==> config.mk <==
export PLATFORM = ihp-sg13g2
export DESIGN_NAME = fw_rule_sram_responder
export DESIGN_NICKNAME = d
export VERILOG_FILES = /design/src/rtl/fw_rule_sram_responder_pkg.sv /design/src/rtl/fw_rule_mem.sv /design/src/rtl/fw_rule_sram_responder.sv
export SDC_FILE = /design/constraint.sdc
export NUM_CORES = 1
export LEC_CHECK = 0
export BUFFER_PORTS_ARGS = -buffer_cell sg13g2_buf_4
export CORE_UTILIZATION = 60
export CTS_CLUSTER_DIAMETER = 80
export CTS_CLUSTER_SIZE = 6
export DETAILED_ROUTE_END_ITERATION = 6
export PLACE_DENSITY_LB_ADDON = 0.15
export SYNTH_ARGS = -nofsm -noshare
export SYNTH_HDL_FRONTEND = slang
export SYNTH_SLANG_ARGS = --single-unit
==> constraint.sdc <==
create_clock -name clk -period 1.5 [get_ports clk]
set_input_delay 0.225 -clock clk [delete_from_list [all_inputs] [get_ports clk]]
set_output_delay 0.225 -clock clk [all_outputs]
set_load 0.1 [all_outputs]
==> src/rtl/fw_rule_sram_responder_pkg.sv <==
// Shared rule-store definitions: depth, end-of-rules marker, rule word layout and port FSM encodings.
// Imported by the responder, its RAM, and the firewall's rule-consult logic.
package fw_rule_sram_responder_pkg;

  localparam int RULE_DEPTH = 16;
  localparam int FIM_REGRAS = 4;

  // Rule word layout: {ip[63:32], port[31:16], reserved[15:8], action[7:0]}
  localparam int RULE_IP_LSB     = 32;
  localparam int RULE_IP_W       = 32;
  localparam int RULE_PORT_LSB   = 16;
  localparam int RULE_PORT_W     = 16;
  localparam int RULE_ACTION_LSB = 0;
  localparam int RULE_ACTION_W   = 8;

  typedef struct packed {
    logic [RULE_IP_W-1:0]     ip;
    logic [RULE_PORT_W-1:0]   port;
    logic [7:0]               rsvd;
    logic [RULE_ACTION_W-1:0] action;
  } rule_t;

  localparam logic [0:0] ST_IDLE = 1'b0;
  localparam logic [0:0] ST_ACK  = 1'b1;

endpackage

==> src/rtl/fw_rule_mem.sv <==
// Single-port synchronous rule RAM, write-first, one registered read cycle.
// No flow control: every cycle performs either a write or a read of addr.
module fw_rule_mem
  import fw_rule_sram_responder_pkg::*;
#(
  parameter int DATA_WIDTH = 64,
  parameter int ADDR_BITS  = $clog2(RULE_DEPTH)
) (
  input  logic                  clk,
  input  logic                  we,
  input  logic [ADDR_BITS-1:0]  addr,
  input  logic [DATA_WIDTH-1:0] wdata,
  output logic [DATA_WIDTH-1:0] rdata
);

  logic [DATA_WIDTH-1:0] mem [2**ADDR_BITS];

  always_ff @(posedge clk) begin
    if (we) begin
      mem[addr] <= wdata;
      rdata     <= wdata;
    end else begin
      rdata     <= mem[addr];
    end
  end

endmodule

==> src/rtl/fw_rule_sram_responder.sv <==
// SRAM rule-port responder: arbitrates read/write requests into a local rule RAM, ack one cycle after accept.
// Read data returns READ_LATENCY cycles after rd_ack, in order; requesters hold req until their ack.
module fw_rule_sram_responder
  import fw_rule_sram_responder_pkg::*;
#(
  parameter int DATA_WIDTH      = 64,
  parameter int SRAM_ADDR_WIDTH = 19,
  parameter int MEM_ADDR_BITS   = 4,
  parameter int READ_LATENCY    = 2
) (
  input  logic                       clk,
  input  logic                       reset,
  input  logic                       rd_req,
  input  logic [SRAM_ADDR_WIDTH-1:0] rd_addr,
  output logic                       rd_ack,
  output logic [DATA_WIDTH-1:0]      rd_data,
  output logic                       rd_vld,
  input  logic                       wr_req,
  input  logic [SRAM_ADDR_WIDTH-1:0] wr_addr,
  input  logic [DATA_WIDTH-1:0]      wr_data,
  output logic                       wr_ack,
  output logic                       oob_err,
  output logic [15:0]                rd_count,
  output logic [15:0]                wr_count
);

  logic [0:0]               rd_state, wr_state;
  logic                     prio_wr;
  logic                     rd_elig, wr_elig, rd_grant, wr_grant;
  logic                     rd_oob, wr_oob, rd_oob_q;
  logic                     mem_we;
  logic [MEM_ADDR_BITS-1:0] mem_addr;
  logic [DATA_WIDTH-1:0]    mem_q;
  logic [READ_LATENCY-1:0]  vld_pipe;
  logic [DATA_WIDTH-1:0]    dat_pipe [READ_LATENCY];

  assign rd_ack = (rd_state == ST_ACK);
  assign wr_ack = (wr_state == ST_ACK);

  // The ack cycle masks the port so a held request is not taken twice.
  assign rd_elig  = rd_req && !rd_ack;
  assign wr_elig  = wr_req && !wr_ack;
  assign wr_grant = wr_elig && (!rd_elig || prio_wr);
  assign rd_grant = rd_elig && (!wr_elig || !prio_wr);

  assign rd_oob = |rd_addr[SRAM_ADDR_WIDTH-1:MEM_ADDR_BITS];
  assign wr_oob = |wr_addr[SRAM_ADDR_WIDTH-1:MEM_ADDR_BITS];

  assign mem_we   = wr_grant && !wr_oob;
  assign mem_addr = wr_grant ? wr_addr[MEM_ADDR_BITS-1:0] : rd_addr[MEM_ADDR_BITS-1:0];

  fw_rule_mem #(
    .DATA_WIDTH (DATA_WIDTH),
    .ADDR_BITS  (MEM_ADDR_BITS)
  ) u_mem (
    .clk   (clk),
    .we    (mem_we),
    .addr  (mem_addr),
    .wdata (wr_data),
    .rdata (mem_q)
  );

  always_ff @(posedge clk or negedge reset) begin
    if (!reset) begin
      rd_state <= ST_IDLE;
      wr_state <= ST_IDLE;
      prio_wr  <= 1'b1;
      rd_oob_q <= 1'b0;
      oob_err  <= 1'b0;
      rd_count <= '0;
      wr_count <= '0;
    end else begin
      rd_state <= rd_grant ? ST_ACK : ST_IDLE;
      wr_state <= wr_grant ? ST_ACK : ST_IDLE;
      if (rd_elig && wr_elig) prio_wr <= !prio_wr;
      rd_oob_q <= rd_grant && rd_oob;
      if ((rd_grant && rd_oob) || (wr_grant && wr_oob)) oob_err <= 1'b1;
      if (rd_grant) rd_count <= rd_count + 16'd1;
      if (wr_grant) wr_count <= wr_count + 16'd1;
    end
  end

  // RAM output is valid during the rd_ack cycle; out-of-range reads and idle slots carry zero.
  always_ff @(posedge clk or negedge reset) begin
    if (!reset) begin
      vld_pipe <= '0;
      for (int i = 0; i < READ_LATENCY; i++) dat_pipe[i] <= '0;
    end else begin
      vld_pipe[0] <= rd_ack;
      dat_pipe[0] <= (rd_ack && !rd_oob_q) ? mem_q : '0;
      for (int i = 1; i < READ_LATENCY; i++) begin
        vld_pipe[i] <= vld_pipe[i-1];
        dat_pipe[i] <= dat_pipe[i-1];
      end
    end
  end

  assign rd_vld  = vld_pipe[READ_LATENCY-1];
  assign rd_data = dat_pipe[READ_LATENCY-1];

endmodule

==> ihp-sg13g2_excerpts/config.mk <==
# Excerpt of ihp-sg13g2/config.mk
# A value set with ?= is a default, which the design's own settings replace.
export DONT_USE_CELLS += \
sg13g2_lgcp_1 \
sg13g2_sighold \
sg13g2_slgcp_1 \
sg13g2_dfrbp_2
export IO_PLACER_V ?= Metal2
export IO_PLACER_H ?= Metal3
export MIN_ROUTING_LAYER    ?= Metal2
export MAX_ROUTING_LAYER    ?= Metal5
==> ihp-sg13g2_excerpts/tech.lef <==
# Excerpt of ihp-sg13g2/lef/sg13g2_tech.lef
LAYER Metal1
  TYPE ROUTING ;
  DIRECTION HORIZONTAL ;
  PITCH 0.42 ;
  WIDTH 0.16 ;
END Metal1
LAYER Metal2
  TYPE ROUTING ;
  DIRECTION VERTICAL ;
  PITCH 0.48 ;
  WIDTH 0.20 ;
END Metal2
LAYER Metal3
  TYPE ROUTING ;
  DIRECTION HORIZONTAL ;
  PITCH 0.42 ;
  WIDTH 0.20 ;
END Metal3
LAYER Metal4
  TYPE ROUTING ;
  DIRECTION VERTICAL ;
  PITCH 0.48 ;
  WIDTH 0.20 ;
END Metal4
LAYER Metal5
  TYPE ROUTING ;
  DIRECTION HORIZONTAL ;
  PITCH 0.42 ;
  WIDTH 0.20 ;
END Metal5
# Excerpt of ihp-sg13g2/lef/sg13g2_stdcell.lef
SITE CoreSite
  CLASS CORE ;
  SIZE 0.48 BY 3.78 ;
END CoreSite
==> ihp-sg13g2_excerpts/setRC.tcl <==
# Excerpt of ihp-sg13g2/setRC.tcl
# kohm/um and pF/um, for estimates until the routed wires are extracted.
set_layer_rc -layer Metal2 -resistance 2.53519E-03 -capacitance 1.69121E-04
set_layer_rc -layer Metal3 -resistance 1.54329E-03 -capacitance 1.82832E-04
set_layer_rc -layer Metal4 -resistance 6.31424E-04 -capacitance 1.66454E-04
set_layer_rc -layer Metal5 -resistance 6.84051E-04 -capacitance 8.57431E-05
set_wire_rc -signal -resistance 2.07259E-03 -capacitance 1.73072E-04
set_wire_rc -clock -resistance 2.48603E-03 -capacitance 1.44812E-04
==> ihp-sg13g2_excerpts/cells.lib <==
/* Parts of the Liberty data used for synthesis and timing (excerpt, values as in the source).
   Cells: for some kinds of gate, the type with the most total area after synthesis (run 1). Some
   cells of the worst setup path after synthesis (run 1) are included. Delay tables are given for
   some arcs of that path, cut to the rows and columns near its slews and loads. Of an arc's
   conditions, only those that set its delay on the path are kept. Further tables are examples, with
   their first few index points only. Other cells, attributes and tables are omitted. */
/* ihp-sg13g2/lib/sg13g2_stdcell_typ_1p20V_25C.lib */
library (sg13g2_stdcell_typ_1p20V_25C) {
  delay_model : table_lookup;
  capacitive_load_unit (1,pf);
  leakage_power_unit : "1pW";
  time_unit : "1ns";
  voltage_unit : "1V";
  input_threshold_pct_fall : 50;
  input_threshold_pct_rise : 50;
  nom_temperature : 25;
  nom_voltage : 1.2;
  output_threshold_pct_fall : 50;
  output_threshold_pct_rise : 50;
  slew_lower_threshold_pct_fall : 20;
  slew_lower_threshold_pct_rise : 20;
  slew_upper_threshold_pct_fall : 80;
  slew_upper_threshold_pct_rise : 80;
  operating_conditions (sg13g2_stdcell_typ_1p20V_25C) {
    process : 1;
    temperature : 25;
    voltage : 1.2;
  }
  power_lut_template (POWER_7x7ds1) {
    variable_1 : input_transition_time;
    variable_2 : total_output_net_capacitance;
  }
  lu_table_template (TIMING_DELAY_7x7ds1) {
    variable_1 : input_net_transition;
    variable_2 : total_output_net_capacitance;
  }
  power_lut_template (passive_POWER_7x1ds1) {
    variable_1 : input_transition_time;
  }
  cell (sg13g2_buf_2) {
    area : 9.072;
    pin (X) {
      direction : "output";
      function : "A";
      timing () {
        related_pin : "A";
        timing_sense : positive_unate;
        timing_type : combinational;
        cell_fall (TIMING_DELAY_7x7ds1) {
          index_1 ("0.0186, 0.0966, 0.174");
          index_2 ("0.0468, 0.078");
          values ( \
            "0.122568, 0.157706", \
            "0.160149, 0.195372", \
            "0.185907, 0.221283" \
          );
        }
      }
    }
    pin (A) {
      direction : "input";
      capacitance : 0.00261926;
      rise_capacitance : 0.002663;
      fall_capacitance : 0.00257552;
    }
  }
  cell (sg13g2_dfrbpq_1) {
    area : 48.9888;
    cell_leakage_power : 510.516;
    pin (Q) {
      direction : "output";
      function : "IQ";
      timing () {
        related_pin : "CLK";
        timing_sense : non_unate;
        timing_type : rising_edge;
        cell_rise (TIMING_DELAY_7x7ds1) {
          index_1 ("0.0186, 0.0966, 0.174");
          index_2 ("0.0648, 0.108, 0.18");
          values ( \
            "0.336742, 0.456284, 0.655461", \
            "0.374646, 0.494267, 0.693571", \
            "0.400172, 0.519756, 0.718981" \
          );
        }
      }
    }
    pin (CLK) {
      direction : "input";
      capacitance : 0.00276968;
      rise_capacitance : 0.00296935;
      fall_capacitance : 0.00253673;
      internal_power () {
        rise_power (passive_POWER_7x1ds1) {
          index_1 ("0.0186, 0.0966, 0.174");
          values ( \
            "0.0110468, 0.0106605, 0.0106869" \
          );
        }
      }
    }
    pin (D) {
      direction : "input";
      capacitance : 0.00141962;
      rise_capacitance : 0.00140953;
      fall_capacitance : 0.00142972;
    }
    pin (RESET_B) {
      direction : "input";
      capacitance : 0.00508666;
      rise_capacitance : 0.00509659;
      fall_capacitance : 0.00507838;
    }
    ff (IQ,IQN) {
      clear : "RESET_B'";
      clocked_on : "CLK";
      next_state : "D";
    }
  }
  cell (sg13g2_mux2_1) {
    area : 18.144;
    cell_leakage_power : 246.339;
    pin (X) {
      direction : "output";
      function : "(!S*A0)+(S*A1)";
      timing () {
        related_pin : "S";
        timing_sense : negative_unate;
        timing_type : combinational;
        when : "(A0 * !A1)";
        cell_fall (TIMING_DELAY_7x7ds1) {
          index_1 ("0.0186, 0.0966, 0.174");
          index_2 ("0.001, 0.0234");
          values ( \
            "0.138607, 0.204684", \
            "0.171992, 0.237997", \
            "0.193266, 0.259153" \
          );
        }
      }
      internal_power () {
        related_pin : "S";
        rise_power (POWER_7x7ds1) {
          index_1 ("0.0186, 0.0966, 0.174");
          index_2 ("0.001, 0.0234, 0.039");
          values ( \
            "0.00907677, 0.00945737, 0.00948487", \
            "0.00898543, 0.00934673, 0.00940513", \
            "0.00895423, 0.00924473, 0.00930633" \
          );
        }
      }
    }
    pin (A0) {
      direction : "input";
      capacitance : 0.00278055;
      rise_capacitance : 0.00282301;
      fall_capacitance : 0.00273808;
    }
    pin (A1) {
      direction : "input";
      capacitance : 0.00288461;
      rise_capacitance : 0.0029269;
      fall_capacitance : 0.00284232;
    }
    pin (S) {
      direction : "input";
      capacitance : 0.00505031;
      rise_capacitance : 0.00509659;
      fall_capacitance : 0.00500403;
    }
  }
  cell (sg13g2_nand2_1) {
    area : 7.2576;
    pin (Y) {
      direction : "output";
      function : "!(A*B)";
      timing () {
        related_pin : "B";
        timing_sense : negative_unate;
        timing_type : combinational;
        cell_fall (TIMING_DELAY_7x7ds1) {
          index_1 ("0.0186, 0.0966");
          index_2 ("0.001, 0.0234, 0.039");
          values ( \
            "0.0350609, 0.128175, 0.191859", \
            "0.0596944, 0.16506, 0.229528" \
          );
        }
      }
    }
    pin (A) {
      direction : "input";
      capacitance : 0.00288593;
      rise_capacitance : 0.00292764;
      fall_capacitance : 0.00284422;
    }
    pin (B) {
      direction : "input";
      capacitance : 0.00297812;
      rise_capacitance : 0.00309603;
      fall_capacitance : 0.0028602;
    }
  }
  cell (sg13g2_nand2b_1) {
    area : 9.072;
    cell_leakage_power : 128.618;
    pin (Y) {
      direction : "output";
      function : "!(!A_N*B)";
    }
    pin (A_N) {
      direction : "input";
      capacitance : 0.00224218;
      rise_capacitance : 0.0022721;
      fall_capacitance : 0.00221226;
    }
    pin (B) {
      direction : "input";
      capacitance : 0.00302537;
      rise_capacitance : 0.00314371;
      fall_capacitance : 0.00290704;
    }
  }
  cell (sg13g2_nand3b_1) {
    area : 12.7008;
    pin (Y) {
      direction : "output";
      function : "!(!A_N*B*C)";
      timing () {
        related_pin : "A_N";
        timing_sense : positive_unate;
        timing_type : combinational;
        cell_rise (TIMING_DELAY_7x7ds1) {
          index_1 ("0.174, 0.3294, 0.6408");
          index_2 ("0.001, 0.0234");
          values ( \
            "0.109583, 0.17525", \
            "0.139806, 0.207043", \
            "0.180736, 0.252942" \
          );
        }
      }
    }
    pin (A_N) {
      direction : "input";
      capacitance : 0.00222256;
      rise_capacitance : 0.00225252;
      fall_capacitance : 0.00219259;
    }
    pin (B) {
      direction : "input";
      capacitance : 0.00297309;
      rise_capacitance : 0.00307879;
      fall_capacitance : 0.00286738;
    }
    pin (C) {
      direction : "input";
      capacitance : 0.00298984;
      rise_capacitance : 0.00311115;
      fall_capacitance : 0.00286853;
    }
  }
  cell (sg13g2_nor4_2) {
    area : 21.7728;
    pin (Y) {
      direction : "output";
      function : "!(A+B+C+D)";
      timing () {
        related_pin : "A";
        timing_sense : negative_unate;
        timing_type : combinational;
        cell_rise (TIMING_DELAY_7x7ds1) {
          index_1 ("0.0186, 0.0966, 0.174");
          index_2 ("0.001, 0.0468");
          values ( \
            "0.111204, 0.386114", \
            "0.13666, 0.41212", \
            "0.153314, 0.431654" \
          );
        }
      }
    }
    pin (A) {
      direction : "input";
      capacitance : 0.00575888;
      rise_capacitance : 0.00569235;
      fall_capacitance : 0.0058254;
    }
    pin (B) {
      direction : "input";
      capacitance : 0.00571716;
      rise_capacitance : 0.00569981;
      fall_capacitance : 0.0057345;
    }
    pin (C) {
      direction : "input";
      capacitance : 0.00567206;
      rise_capacitance : 0.00570015;
      fall_capacitance : 0.00564397;
    }
    pin (D) {
      direction : "input";
      capacitance : 0.00553397;
      rise_capacitance : 0.00571868;
      fall_capacitance : 0.00534926;
    }
  }
  cell (sg13g2_o21ai_1) {
    area : 9.072;
    cell_leakage_power : 126.64;
    pin (Y) {
      direction : "output";
      function : "!((A1+A2)*B1)";
    }
    pin (A1) {
      direction : "input";
      capacitance : 0.00337155;
      rise_capacitance : 0.00346418;
      fall_capacitance : 0.00327892;
    }
    pin (A2) {
      direction : "input";
      capacitance : 0.0033406;
      rise_capacitance : 0.00352754;
      fall_capacitance : 0.00315366;
    }
    pin (B1) {
      direction : "input";
      capacitance : 0.00320963;
      rise_capacitance : 0.00329962;
      fall_capacitance : 0.00311964;
    }
  }
}
Cells and area after synthesis (run 1), for the excerpt's cell types
{ "synth_cells_by_type": {"columns": ["cell", "count", "area_um2"], "rows": [
  ["dfrbpq_1", 1195, 58541.6],
  ["mux2_1", 1034, 18760.9],
  ["o21ai_1", 549, 4980.5],
  ["nand2b_1", 483, 4381.8],
  ["buf_2", 134, 1215.6],
  ["nand2_1", 91, 660.4],
  ["nor4_2", 13, 283.0],
  ["nand3b_1", 1, 12.7],
  ["types not in the excerpt (30)", 861, 9797.5],
  ["all cells", 4361, 98634.2]
]} }

Worst setup path after synthesis (run 1), arc by arc
OpenSTA, ideal clock, no wires.
{ "synth_launch": {"path_kind": "register -> register", "launch_clk_at_ns": 0.0000} }
{ "synth_path_arcs": {"columns": ["cell", "arc", "edges", "input_transition_ns", "fanout", "load_cap_pF", "arc_delay_ns"], "rows": [
  ["dfrbpq_1", "CLK->Q", "rise->rise", 0.0000, 5, 0.1082, 0.4479],
  ["nand3b_1", "A_N->Y", "rise->rise", 0.4432, 2, 0.0062, 0.1708],
  ["nand2_1", "B->Y", "rise->fall", 0.0538, 1, 0.0036, 0.0574],
  ["buf_4", "A->X", "fall->fall", 0.0475, 7, 0.0427, 0.1054],
  ["buf_2", "A->X", "fall->fall", 0.0474, 10, 0.0537, 0.1442],
  ["nor4_2", "A->Y", "fall->rise", 0.0923, 2, 0.0126, 0.2048],
  ["buf_8", "A->X", "rise->rise", 0.1683, 9, 0.0639, 0.1421],
  ["buf_8", "A->X", "rise->rise", 0.0505, 10, 0.0510, 0.0910],
  ["mux2_1", "S->X", "rise->fall", 0.0398, 1, 0.0014, 0.1489]
]} }
{ "synth_capture": {"t_arrival_ns": 1.5125, "t_required_ns": 1.3777, "slack_ns": -0.1347} }

==> results.yml, run 1 <==
status:
  status: "finished with violations"
  violations: "max-fanout violations"
power_and_ir_drop:
  ir_drop_mv: 14.8
  p_leak_nw: 3370
  p_per_area_nw_per_um2: 694
  power.total_mw: 88.7
global_route:
  overflow: 0
  grt_pass1_wl_mm: 290
  grt_pass1_vias: 38256
  grt_use_total_pct: 12.6
  grt_max_degree: 17
  antenna_found_initial: 2
sta:
  setup_viol: 0
  slew_headroom_pct: 86.9
  worst_pin_slew_ps: 328
  fin_crit_ps: 1450
  fmax_mhz: 688
  hold_viol_final: 0
  hold_slack_ps: 92.2
  fanout_violations: 1
  finalCritPeriodShare_pct: 96.9
  slew_viol_final: 0
  rsz0062_at_grt: "yes"
  setup_ws_ps: 46.4
  skew_ps: 12.4
critical_path:
  crit_type: "input port to register"
  cp-start-kind: "input port"
  reg2reg_depth: 8
  worst_path_most_repeated_cell: "buf_1"
  cpMaxStageDelayCell: "dlygate4sd3_1"
  cp_cell_sequence: "dlygate4sd3_1 > nor2b_2 > nand2_2 > buf_8 > buf_1 > nor4_2 > buf_2 > buf_1 > mux2_1"
  crit_buf_inv: 5
  arrival_ps: 1760
  rr_endpoint: "u_mem.mem[14][4]"
  critPathMaxStageDelay_ps: 380
  rr_startpoint: "rd_ack"
  critPathRequiredTime_ps: 1800
  critPathMaxFanout: 7
  critPathCaptureType: "register"
  r2r_slack_ps: 80
  cp_top_family: "buffers and inverters"
synthesis:
  synthTopCellsByArea: "dfrbpq_1 59%, mux2_1 19%, o21ai_1 5.0%"
  synth-seq-cells: 1195
  yosysSeqAreaShare_pct: 59.4
  synth_cell_type_count: 38
  syn_area_sq_um: 98600
  synthMuxAreaShare_pct: 19.2
  yosys.area_share.simple_pct: 6.92
  syn_avg_cell_area_sq_um: 22.6
  synth_compound_area_share_pct: 7.95
  yosysTopAreaCell: "dfrbpq_1"
  synthXorXnorAreaFrac_pct: 0.486
  synth-warning-count: 1
  synth_top_area_share_pct: 59.4
  synth_comb_area_leader: "multiplexers"
  synth_cells: 4361
route:
  wl_per_cell_um: 30.9
  drtPass1Iterations: 5
  initialDrtViolationCount: 2130
  wl_mm: 193
  antenna_left: 0
  drc: 0
  via_count: 36826
  vias_per_cell: 5.90
cells_and_area:
  final_util_pct: 78.6
  multi_input_area_sq_um: 34100
  drive_gt1_share_pct: 14.8
  n_fill_cell: 5773
  layout.nets: 6329
  finalNonFillerCells: 6242
  regArea_sq_um: 58600
  area_delta_synth_final_pct: 29.4
floorplan:
  die-area_sq_um: 194000
  die_h_um: 440
  n_tap_cell: 0
  die_x_um: 440
  io-pin-count: 206
  initial_utilization_pct: 60.8
  core_area_sq_um: 162000
  rows: 106
placed_design:
  pre_cts_ws_ps: -494
  hpwl_mm: 140
  placedCellCount: 5894
  place_congestion: 0.507
  portBuffers: 205
clock_network:
  cts-root-buf: "buf_16"
  cts_sinks: 1195
  cts_tree: "built"
  clock_latency_ps: 430
  clkTransAtPathRegs_ps: 20
  cts_made_buffers: 249
  clockBufferDepth: 4
  htree_levels: 5
job:
  maxCapViolCount: 0
worst_hold_path:
  worstHoldStart: "wr_addr[1]"
  min_path_cells: 3
  hold_path.class: "input port to register"
## what timing repair did
action	CTS	global route
resized for setup	7	26
pin swaps	2	9
hold buffers	67	0
hold endpoints to repair	244	0
endpoints found under the setup margin	23	429
setup buffers	1	11
## sequential cells by signal, indices dropped and copies added, names as in the netlist, named ones only
name	flops
u_mem.mem	1024
dat_pipe	64
rd_data	64
rd_count	16
wr_count	16
vld_pipe	2
oob_err	1
prio_wr	1
rd_ack	1
rd_oob_q	1
wr_ack	1
## cell families (layout without fill, tap and decap cells)
logic type	after synthesis	in the layout
flip-flops	1195	1195
buffers and inverters	535	1388
XOR/XNOR	33	33
AND/OR/NAND/NOR	743	743
other	1	1029
AO/OA/AOI/OAI	815	815
multiplexers	1039	1039
## cell type report
type                       count  area share, %
clock buffer                 267           9.19
antenna                        1        0.00426
clock inverter                 2         0.0128
tie                         1028           5.84
timing repair buffer        1113           12.3
inverter                       6         0.0355
sequential                  1195           45.9
multi-input combinational   2630           26.7
## through the flow
| stage | setup TNS (ps) | cell area, sq um |
|---|---|---|
| floorplan | 0 | 106000 |
| global placement | -161870 | 114000 |
| detailed placement | -186290 | 114000 |
| CTS | 0 | 127000 |
| global route | -294 | 128000 |
| finish | 0 | 128000 |
## per-layer routing
layer,global-route usage (%),wire [um],vias to the layer above
Metal1,-,-,18960
Metal2,31.6,105000,17005
Metal3,19.6,82000,857
Metal4,0.388,6060,4
Metal5,0,56,-
## cell usage after synthesis
library cell     n
nor2b_1         27
and2_1           9
nand2_2          1
and4_1           2
nand2_1         91
a22oi_1        246
buf_2          134
nor3_2           3
buf_8           90
nor2b_2          3
tiehi            1
dfrbpq_1      1195
and3_2           1
a21o_1           1
nor4_2          13
xnor2_1         27
o21ai_1        549
mux2_1        1034
xor2_1           6
mux4_1           5
buf_1          281
inv_1            5
nand3_1         69
buf_16           7
nor2_2           2
nand2b_1       483
and3_1           2
nor2_1          11
a221oi_1         2
or4_1            3
nor4_1           4
nor3_1           7
nand4_1         10
buf_4           17
or3_1            1
a21oi_1         17
nand3b_1         1
inv_4            1
## layout by cell type (no fill, tap or decap), types with 9 or more instances in the layout
| cell | netlist | layout |
|---|---|---|
| nor2b_1 | 27 | 27 |
| tiehi | 1 | 1028 |
| nor4_2 | 13 | 13 |
| nand3_1 | 69 | 69 |
| a22oi_1 | 246 | 246 |
| buf_2 | 134 | 152 |
| nor2_1 | 11 | 11 |
| dfrbpq_2 | 0 | 9 |
| a21oi_1 | 17 | 17 |
| o21ai_1 | 549 | 549 |
| nand4_1 | 10 | 10 |
| buf_4 | 17 | 258 |
| buf_8 | 90 | 163 |
| and2_1 | 9 | 9 |
| nand2b_1 | 483 | 483 |
| dfrbpq_1 | 1195 | 1186 |
| nand2_1 | 91 | 90 |
| dlygate4sd3_1 | 0 | 67 |
| buf_1 | 281 | 425 |
| buf_16 | 7 | 315 |
| mux2_1 | 1034 | 1034 |
| xnor2_1 | 27 | 27 |
## where the power goes
group	internal (mW)	switching (mW)
clock	24.9	10.7
combinational	2.98	5.51
sequential	44.3	0.263
## worst max path at each step
| stage | from | cells past startpoint | end | slack, ps |
|---|---|---|---|---|
| after floorplan | wr_count[4] | 6 | wr_count[15] | 10 |
| after CTS | rd_ack | 8 | u_mem.mem[8][24] | 10 |
| after global placement | wr_addr[10] | 10 | u_mem.mem[4][18] | -270 |
| after global routing | rd_ack | 11 | u_mem.mem[7][37] | -30 |
| final | wr_req | 9 | u_mem.mem[14][4] | 50 |
| after detailed placement | wr_addr[10] | 11 | u_mem.mem[2][46] | -490 |
## tightest hold or removal path: cells and delay by family
family                 cells  cell delay (ps)
buffers and inverters      2              130
multiplexers               1              110
No activity file was read; power rests on OpenSTA's default activity.
==> run 2, diff against run 1 <==
CTS_BUF_LIST = sg13g2_buf_4 sg13g2_buf_8 sg13g2_buf_16   (was not set)
==> results.yml, run 2 (synthesis gave the netlist of run 1 again) <==
status:
  status: "finished with violations"
  violations: "max-fanout violations"
route:
  vias_per_cell: 5.90
  drc: 0
  wl_mm: 193
  antenna_left: 0
  via_count: 36808
  initialDrtViolationCount: 2230
  drtPass1Iterations: 5
  wl_per_cell_um: 30.9
cells_and_area:
  largest_register_ffs: 1024
  area_delta_synth_final_pct: 29.4
  layout_common_cells: "1186 x dfrbpq_1, 1034 x mux2_1, 1028 x tiehi"
  drive_gt1_share_pct: 14.8
  n_fill_cell: 5780
  top_register: "u_mem.mem"
  multi_input_area_sq_um: 34100
  layout.nets: 6329
  stdcell_area_sq_um: 128000
  regArea_sq_um: 58600
  final_common_cell: "dfrbpq_1"
job:
  maxCapViolCount: 0
sta:
  fmax_mhz: 692
  fanout_violations: 1
  skew_ps: 12.5
  slew_headroom_pct: 87.3
  finalCritPeriodShare_pct: 96.3
  slew_viol_final: 0
  setup_viol: 0
  rsz0062_at_grt: "yes"
  tns_ps: 0
  worst_pin_slew_ps: 317
  hold_viol_final: 0
  fin_crit_ps: 1440
power_and_ir_drop:
  p_per_area_nw_per_um2: 694
  ir_drop_mv: 14.8
  p_leak_nw: 3370
global_route:
  grt_max_degree: 17
  overflow: 0
  antenna_found_initial: 2
  grt_use_total_pct: 12.6
  grt_pass1_wl_mm: 290
  grt_pass1_vias: 38258
clock_network:
  cts_tree: "built"
  cts_made_buffers: 249
  cts_sinks: 1195
  clock_latency_ps: 430
  cts-root-buf: "buf_16"
  htree_levels: 5
  clockBufferDepth: 4
  clkTransAtPathRegs_ps: 20
placed_design:
  hpwl_mm: 140
  place_congestion: 0.507
  postPlaceCellArea_sq_um: 114000
  portBuffers: 205
critical_path:
  r2r_slack_ps: 80
  reg2reg_depth: 8
  worst_path_most_repeated_cell: "buf_1"
  rr_endpoint: "u_mem.mem[14][4]"
  arrival_ps: 1750
  cp_cell_sequence: "dlygate4sd3_1 > nor2b_2 > nand2_2 > buf_8 > buf_1 > nor4_2 > buf_2 > buf_1 > mux2_1"
  critPathCaptureType: "register"
  critPathRequiredTime_ps: 1800
  crit_type: "input port to register"
  rr_startpoint: "rd_ack"
  cp-start-kind: "input port"
  cpMaxStageDelayCell: "dlygate4sd3_1"
  critPathMaxStageDelay_ps: 380
  critPathMaxFanout: 7
floorplan:
  rows: 106
  die_h_um: 440
  initial_utilization_pct: 60.8
  n_tap_cell: 0
  core_area_sq_um: 162000
  die-area_sq_um: 194000
  io-pin-count: 206
  die_x_um: 440
worst_hold_path:
  hold_path.class: "input port to register"
  worstHoldStart: "wr_addr[1]"
  min_path_cells: 3
[run 2: area by class of cell]
cell class	instances	area share, %
antenna	2	0.00853
clock buffer	257	9.13
clock inverter	12	0.0554
inverter	6	0.0355
multi-input combinational	2630	26.7
sequential	1195	45.9
tie	1028	5.85
timing repair buffer	1113	12.3
[run 2: routing by layer]
layer	track usage (%)	routed length, um	vias to the layer above
Metal5	0	27	-
Metal4	0.388	6230	4
Metal3	19.6	82100	861
Metal2	31.6	105000	16978
Metal1	-	-	18965
[run 2: how the worst max path moves through the flow]
stage                     slack [ps]               end   startpoint  depth (start not counted)
after CTS                         10  u_mem.mem[8][24]       rd_ack                          8
after floorplan                   10      wr_count[15]  wr_count[4]                          6
after global routing             -30  u_mem.mem[7][37]       rd_ack                         11
after global placement          -270  u_mem.mem[4][18]  wr_addr[10]                         10
final                             60  u_mem.mem[14][4]       wr_req                          9
after detailed placement        -490  u_mem.mem[2][46]  wr_addr[10]                         11
[run 2: metrics by stage]
stage / utilization (%) / hold WS [ps] / power [mW] / cells / worst slack (ps)
floorplan: - / 184 / 50.1 / 5388 / 10.4
global placement: 70.5 / 184 / 52.9 / 5890 / -267
detailed placement: 70.5 / 184 / 53.1 / 5894 / -494
CTS: 78.5 / 10.7 / 88.6 / 6231 / 12.4
global route: 78.6 / 24.2 / 90.6 / 6241 / -25.9
finish: 78.6 / 96.9 / 88.6 / 6243 / 55.4
[run 2: critical path, delay by kind of cell]
| kind | cells | cell delay [ps] |
|---|---|---|
| buf+inv | 5 | 930 |
| mux | 1 | 180 |
| simple gates | 3 | 410 |
[run 2: report_power, final]
part	switching (mW)	internal [mW]	total, mW
logic	5.51	2.98	8.49
clock network	10.7	24.9	35.6
registers	0.263	44.3	44.6
total	16.4	72.2	88.6
[run 2: repair_timing]
item,in CTS,in global routing
endpoints found under the hold margin,244,0
hold buffers,67,0
gates cloned,0,0
pin swaps,2,9
setup buffers,1,11
setup endpoints to repair,23,429
resized for setup,7,26
